`src/rtl/lift_pkg.sv`:
```
// Shared floor codes, one-hot floor constants, FSM and direction encodings
// used by the lift call scheduler and the floor controller.
package lift_pkg;

    localparam logic [1:0] FIRST  = 2'b00;
    localparam logic [1:0] SECOND = 2'b01;
    localparam logic [1:0] THIRD  = 2'b11;

    localparam logic [2:0] OH_FIRST  = 3'b001;
    localparam logic [2:0] OH_SECOND = 3'b010;
    localparam logic [2:0] OH_THIRD  = 3'b100;

    typedef enum logic [1:0] {
        ST_IDLE   = 2'b00,
        ST_SEEK   = 2'b01,
        ST_ARRIVE = 2'b10
    } state_e;

    typedef enum logic {
        DIR_UP   = 1'b0,
        DIR_DOWN = 1'b1
    } dir_e;

    function automatic logic is_onehot(input logic [2:0] oh);
        return (oh == OH_FIRST) || (oh == OH_SECOND) || (oh == OH_THIRD);
    endfunction

    function automatic logic [2:0] code_to_onehot(input logic [1:0] code);
        case (code)
            FIRST:   return OH_FIRST;
            SECOND:  return OH_SECOND;
            THIRD:   return OH_THIRD;
            default: return 3'b000;
        endcase
    endfunction

    function automatic logic [1:0] onehot_to_code(input logic [2:0] oh);
        case (oh)
            OH_SECOND: return SECOND;
            OH_THIRD:  return THIRD;
            default:   return FIRST;
        endcase
    endfunction

    // Returns {hit, code} of the nearest pending call strictly beyond the
    // current floor in the given direction.
    function automatic logic [2:0] nearest_call(input logic [2:0] calls,
                                                input logic [2:0] floor_oh,
                                                input dir_e       dir);
        logic [2:0] r;
        r = {1'b0, FIRST};
        if (dir == DIR_UP) begin
            case (floor_oh)
                OH_FIRST:  r = calls[1] ? {1'b1, SECOND} :
                               (calls[2] ? {1'b1, THIRD} : {1'b0, FIRST});
                OH_SECOND: r = calls[2] ? {1'b1, THIRD} : {1'b0, FIRST};
                default:   r = {1'b0, FIRST};
            endcase
        end else begin
            case (floor_oh)
                OH_THIRD:  r = calls[1] ? {1'b1, SECOND} :
                               (calls[0] ? {1'b1, FIRST} : {1'b0, FIRST});
                OH_SECOND: r = calls[0] ? {1'b1, FIRST} : {1'b0, FIRST};
                default:   r = {1'b0, FIRST};
            endcase
        end
        return r;
    endfunction

    function automatic logic [1:0] step_code(input logic [2:0] floor_oh,
                                             input logic [1:0] tgt);
        case ({floor_oh, tgt})
            {OH_FIRST,  THIRD}:  return 2'b01;
            {OH_SECOND, THIRD}:  return 2'b01;
            {OH_THIRD,  SECOND}: return 2'b11;
            default:             return 2'b00;
        endcase
    endfunction

endpackage

```
`src/rtl/lift_call_latch.sv`:
```
// Call button latch: one sync stage, rising-edge detect, and per-floor
// pending-call register with set-over-clear priority.
module lift_call_latch
    import lift_pkg::*;
(
    input  logic       clk,
    input  logic       reset,
    input  logic [2:0] btn,
    input  logic [2:0] clr,
    input  logic [2:0] drop,
    output logic [2:0] call_lamp
);

    logic [2:0] btn_sync_q;
    logic [2:0] btn_q;
    logic [2:0] lamp_q;
    logic [2:0] lamp_d;
    logic [2:0] rise_s;

    assign rise_s = btn_sync_q & ~btn_q;
    assign lamp_d = (lamp_q & ~clr) | (rise_s & ~drop);

    // Button sampling and pending-call register
    always_ff @(posedge clk) begin
        if (reset) begin
            btn_sync_q <= 3'b000;
            btn_q      <= 3'b000;
            lamp_q     <= 3'b000;
        end else begin
            btn_sync_q <= btn;
            btn_q      <= btn_sync_q;
            lamp_q     <= lamp_d;
        end
    end

    assign call_lamp = lamp_q;

endmodule

```
`src/rtl/lift_call_scheduler.sv`:
```
// Lift call scheduler: picks a target from pending calls, steers the floor
// controller, clears calls on arrival and holds the doors for DWELL cycles.
module lift_call_scheduler
    import lift_pkg::*;
#(
    parameter int DWELL = 4
) (
    input  logic       clk,
    input  logic       reset,
    input  logic [2:0] btn,
    input  logic [2:0] floor,
    output logic [1:0] step,
    output logic       step_valid,
    output logic [1:0] target,
    output logic [2:0] call_lamp,
    output logic       door_open,
    output logic       busy,
    output logic       fault
);

    localparam int CW = (DWELL > 1) ? $clog2(DWELL) : 1;
    localparam logic [CW-1:0] CNT_LOAD = CW'(DWELL - 1);

    state_e       state_q, state_d;
    dir_e         dir_q, dir_d, dir_rev_s;
    logic [1:0]   target_q, target_d;
    logic [CW-1:0] cnt_q, cnt_d;
    logic [1:0]   step_q, step_d;
    logic         step_valid_q, door_open_q, busy_q, fault_q;
    logic [2:0]   clr_s, drop_s, calls_s;
    logic [2:0]   near_fwd_s, near_rev_s;
    logic         floor_ok_s;

    lift_call_latch u_latch (
        .clk       (clk),
        .reset     (reset),
        .btn       (btn),
        .clr       (clr_s),
        .drop      (drop_s),
        .call_lamp (calls_s)
    );

    assign floor_ok_s = is_onehot(floor);
    assign dir_rev_s  = (dir_q == DIR_UP) ? DIR_DOWN : DIR_UP;
    assign near_fwd_s = nearest_call(calls_s, floor, dir_q);
    assign near_rev_s = nearest_call(calls_s, floor, dir_rev_s);

    // Next-state, call clear/drop and dwell counter control
    always_comb begin
        state_d  = state_q;
        dir_d    = dir_q;
        target_d = target_q;
        cnt_d    = cnt_q;
        clr_s    = 3'b000;
        drop_s   = 3'b000;
        step_d   = 2'b00;
        case (state_q)
            ST_IDLE: begin
                if (!floor_ok_s || (calls_s == 3'b000)) begin
                    state_d = ST_IDLE;
                end else if ((calls_s & floor) != 3'b000) begin
                    clr_s    = floor;
                    target_d = onehot_to_code(floor);
                    cnt_d    = CNT_LOAD;
                    state_d  = ST_ARRIVE;
                end else if (near_fwd_s[2]) begin
                    target_d = near_fwd_s[1:0];
                    state_d  = ST_SEEK;
                end else begin
                    dir_d    = dir_rev_s;
                    target_d = near_rev_s[1:0];
                    state_d  = ST_SEEK;
                end
            end
            ST_SEEK: begin
                if (floor == code_to_onehot(target_q)) begin
                    clr_s   = floor;
                    cnt_d   = CNT_LOAD;
                    state_d = ST_ARRIVE;
                end else begin
                    state_d = ST_SEEK;
                end
            end
            ST_ARRIVE: begin
                // A fresh press for the floor being serviced is discarded.
                drop_s = code_to_onehot(target_q);
                if (cnt_q == {CW{1'b0}}) begin
                    state_d = ST_IDLE;
                end else begin
                    cnt_d = cnt_q - CW'(1);
                end
            end
            default: begin
                state_d = ST_IDLE;
            end
        endcase
        if (state_d == ST_SEEK) begin
            step_d = floor_ok_s ? step_code(floor, target_d) : step_q;
        end else begin
            step_d = 2'b00;
        end
    end

    // State, direction, target, counter and registered outputs
    always_ff @(posedge clk) begin
        if (reset) begin
            state_q      <= ST_IDLE;
            dir_q        <= DIR_UP;
            target_q     <= FIRST;
            cnt_q        <= {CW{1'b0}};
            step_q       <= 2'b00;
            step_valid_q <= 1'b0;
            door_open_q  <= 1'b0;
            busy_q       <= 1'b0;
            fault_q      <= 1'b0;
        end else begin
            state_q      <= state_d;
            dir_q        <= dir_d;
            target_q     <= target_d;
            cnt_q        <= cnt_d;
            step_q       <= step_d;
            step_valid_q <= (state_d == ST_SEEK);
            door_open_q  <= (state_d == ST_ARRIVE);
            busy_q       <= (state_d != ST_IDLE);
            fault_q      <= fault_q | ~floor_ok_s;
        end
    end

    assign step       = step_q;
    assign step_valid = step_valid_q;
    assign target     = target_q;
    assign call_lamp  = calls_s;
    assign door_open  = door_open_q;
    assign busy       = busy_q;
    assign fault      = fault_q;

endmodule
```
`config.mk`:
```
export PLATFORM = ihp-sg13g2
export DESIGN_NAME = lift_call_scheduler
export DESIGN_NICKNAME = d
export VERILOG_FILES = /design/src/rtl/lift_pkg.sv /design/src/rtl/lift_call_latch.sv /design/src/rtl/lift_call_scheduler.sv
export SDC_FILE = /design/constraint.sdc
export NUM_CORES = 1
export LEC_CHECK = 0
export ABC_CLOCK_PERIOD_IN_PS = 1700
export BUFFER_PORTS_ARGS = -buffer_cell sg13g2_buf_2
export CORE_AREA = 18 18 92 95
export DETAILED_ROUTE_END_ITERATION = 12
export DIE_AREA = 0 0 110 113
export SKIP_LAST_GASP = 1
export SYNTH_ARGS = -nofsm -noshare
export SYNTH_HDL_FRONTEND = slang
export SYNTH_SLANG_ARGS = --single-unit
```
`constraint.sdc`:
```
create_clock -name clk -period 1.7 [get_ports clk]
set_input_delay 0.255 -clock clk [delete_from_list [all_inputs] [get_ports clk]]
set_output_delay 0.255 -clock clk [all_outputs]
set_load 0.1 [all_outputs]
```
==> summary.md <==
| Metric | Value |
|---|---|
| Vias per inst | 5.978 |
| #FFs+latches synth | 20 |
| Final setup vio count | 0 |
| Number of max-fanout violations in the final report | 0 |
| Core footprint | 5552 sq um |
| X dimension of the die | 110 um |
| Post-Route Setup TNS | 0 ns |
| Register area share after synthesis | 0.4708 |
| Worst-case setup slack after placement | 0.2533 ns |
| Number of hold buffers added after CTS | 0 |
| Postcts setup bufs | 0 |
| Number of clock sinks seen by CTS | 20 |
| Total Die Area | 12430 sq um |
| DR DRC count | 0 |
| Largest net degree at the start of global routing | 9 |
| Dominant register cell in the synthesized netlist | sg13g2_dfrbpq_1 |
| Port bufs | 18 |
| Total Routing Usage GR | 0.04811 |
| Resized Gates After CTS | 0 |
| Peak VDD IR | 0.004315 V |
| Number of top-level pins | 19 |
| Number of instances in the synthesized netlist | 136 |
| Average routed wire per standard cell | 21.86 um |
| Share of the synthesized area in compound gates (AO/OA/AOI/OAI) | 0.1813 |
| Run status | finished, final reports clean |
| Initial antenna violation count | 0 |
| Mean instance size in the synthesized netlist | 15.30 sq um |
| Hold violation count in the final report | 0 |
| Final critical-path required period | 1.376 ns |
| Post-synth cell types | 26 |
| Via count of the first global-routing pass | 1091 |
| Total of fill cells in the finished design | 354 |
| Top cells by count, synth | 20 x sg13g2_dfrbpq_1, 16 x sg13g2_nor2b_1, 13 x sg13g2_a21oi_1, 12 x sg13g2_nor2_1, 11 x sg13g2_o21ai_1 |
| Max-Slew Margin vs Limit | 0.8561 |
| DR iter-0 viols | 127 |
| Effective utilization at floorplan | 0.3748 |
| Fraction of layout instances using a drive strength above 1 | 0.1319 |
| Insertion delay of the later-clocked pin in the worst-skew pair | 0.18 ns |
| CTS root buffer | sg13g2_buf_4 |
| Number of vias in the routed layout | 1088 |
| Areal power density over the cells | 444.7 nW/um^2 |
| Sw Share | 0.2322 |
| Area contributors post-synth | sg13g2_dfrbpq_1 47%, sg13g2_nor2b_1 7.0%, sg13g2_a21oi_1 5.7%, sg13g2_o21ai_1 4.8%, sg13g2_a221oi_1 4.2% |
| Share of Yosys cell area claimed by the top area cell type | 0.4708 |
| Floorplan die height | 113 um |
| Part of the power in the clock network | 0.187 |
| Classification of the worst-slack hold path | input port to flop |
| Warnings from Yosys | 1 |
| Number of slew-limit violations in the final report | 0 |
| Global placer's final weighted congestion | 0.4877 |
| Half-perimeter wire length after detailed placement | 3117 um |
| Share of synthesized area spent on multiplexers | 0.008719 |
| P_leak | 197.5 nW |
| Final clock period utilization by the worst path | 0.8095 |
| Clock-pin slew reported for the worst setup and hold paths after clock tree synthesis | 0.04 ns |
| Wire length of the first global-routing pass | 6609 um |
| Cell with the largest stage delay on the worst path | sg13g2_a221oi_1 |
| Sequential share of power | 0.623 |
| Antenna Nets Post-Route | 0 |
| Count of antenna diodes in the layout | 0 |
| Cell-internal power | 0.0008480 W |
| H-Tree Level Count | 2 |
| Combinational fraction of design power | 0.190 |
| Simple-gate portion of the synthesized area | 0.2921 |
| Maximum clock path buffer count | 2 |
| Pwr Total | 0.001105 W |
| Share of the synthesized netlist area taken by xor and xnor gates | 0.006975 |
| Setup skew after layout | 0.001243 ns |
| Switching power summed over all nets | 0.0002565 W |
| Crit path cell chain | inv_1 -> mux2_1 -> a21o_1 -> a221oi_1 -> o21ai_1 -> a21oi_1 |
| CTS Buf Count | 5 |
| Mapped Area | 2081 sq um |
| Wire length after detailed routing | 3978 um |
| Total global routing overflow | 0 |
| Dominant combinational cell family by area after synthesis | simple AND/OR/NAND/NOR gates |
| Startpoint type of the worst setup path | flop |
| Tapcell count | 0 |
| Crit path arrival time | 1.44 ns |
| Detailed Routing Iterations Pass 1 | 4 |
| Type of destination of the critical path | flop |
| Fin worst setup slack | 0.3238 ns |
| Most common cell in the synthesized netlist | sg13g2_dfrbpq_1 |
| Internal reg-to-reg setup slack | 0.32 ns |
| Syn-to-layout area delta | 19.35% |
| Synth area leader | sg13g2_dfrbpq_1 |
| Setup Crit Path Kind | flop to flop |
| Worst Max-Slew Pin Slew | 0.3609 ns |
| NumNets Final | 192 |
| Largest stage delay, worst path | 0.31 ns |
| CTS tree | done |
| Max-cap check violation count | 0 |
| Required time of the critical path | 1.76 ns |
| Max FO, Critical Path | 5 |
| Number of cell rows | 20 |
| RSZ-0062 raised after global routing | no |
| Highest clock rate | 726.6 MHz |
## registers in the layout (all words and copies together), names as in the netlist, 2 cells and up
register and count:
cnt_q 2, step 2, target 2, u_latch.btn_q 3, u_latch.btn_sync_q 3, u_latch.call_lamp 3
## metrics by stage
step                  util  std cells  hold WS, ns  instance area (sq um)
finish              0.4474        182       0.2181                   2484
CTS                 0.4474        182       0.2129                   2484
global route        0.4474        182       0.2045                   2484
floorplan                -        155       0.2559                   2219
global placement    0.4343        177       0.2624                   2411
detailed placement  0.4343        177       0.2685                   2411
## cells in the final DEF (no fill, tap or decap), drive strengths merged, types with 4 or more instances in the layout
| cell type | count |
|---|---|
| buf | 33 |
| dfrbpq | 20 |
| tiehi | 20 |
| nor2b | 17 |
| a21oi | 13 |
| nor2 | 12 |
| o21ai | 11 |
| inv | 6 |
| a221oi | 6 |
| nand2b | 5 |
| nand2 | 5 |
| nand3b | 5 |
| and2 | 4 |
| nand3 | 4 |
| a21o | 4 |
## final cells by class
class                   count  area, sq um  area share
clock buffers               5        72.58     0.02922
inverters                   6        32.66     0.01315
multi-input cells         103         1018      0.4098
flip-flops and latches     20        979.8      0.3944
tie cells                  20        145.2     0.05844
repair buffers             28        235.9     0.09496
## power by group through the flow
stage,combinational [W],sequential (W),clock [W]
after floorplan,0.0000954,0.000757,0
after global placement,0.000206,0.000694,0
after detailed placement,0.000209,0.000695,0
after CTS,0.000210,0.000688,0.000214
after global routing,0.000228,0.000690,0.000235
final,0.000210,0.000688,0.000207
## worst paths after layout
path,start,to,depth (start not counted)
max,target[1],u_latch.call_lamp[1],6
min,btn[1],u_latch.btn_sync_q[1],2
max reg2reg,target[1],u_latch.call_lamp[1],6
min reg2reg,u_latch.btn_sync_q[2],u_latch.btn_q[2],1
## routing by layer
layer | vias to the layer above | wire (um) | GRT usage | share of wire
Metal4 | 0 | 259 | 0 | 0.065
Metal5 | - | 0 | 0 | 0
Metal2 | 478 | 2115 | 0.1366 | 0.53
Metal3 | 42 | 1603 | 0.06676 | 0.40
Metal1 | 568 | - | - | -
## kinds of logic after synthesis
family,Yosys count
simple gates,65
other cells,1
flops,20
xor+xnor,1
mux,1
compound gates,36
buf+inv,12
## critical path: cells and delay by family, from the launching register on
family          cells  cell delay [ns]
compound gates      4             0.68
buf+inv             1             0.14
flops               1             0.23
mux                 1             0.20
(Power assumes the default switching activity.)
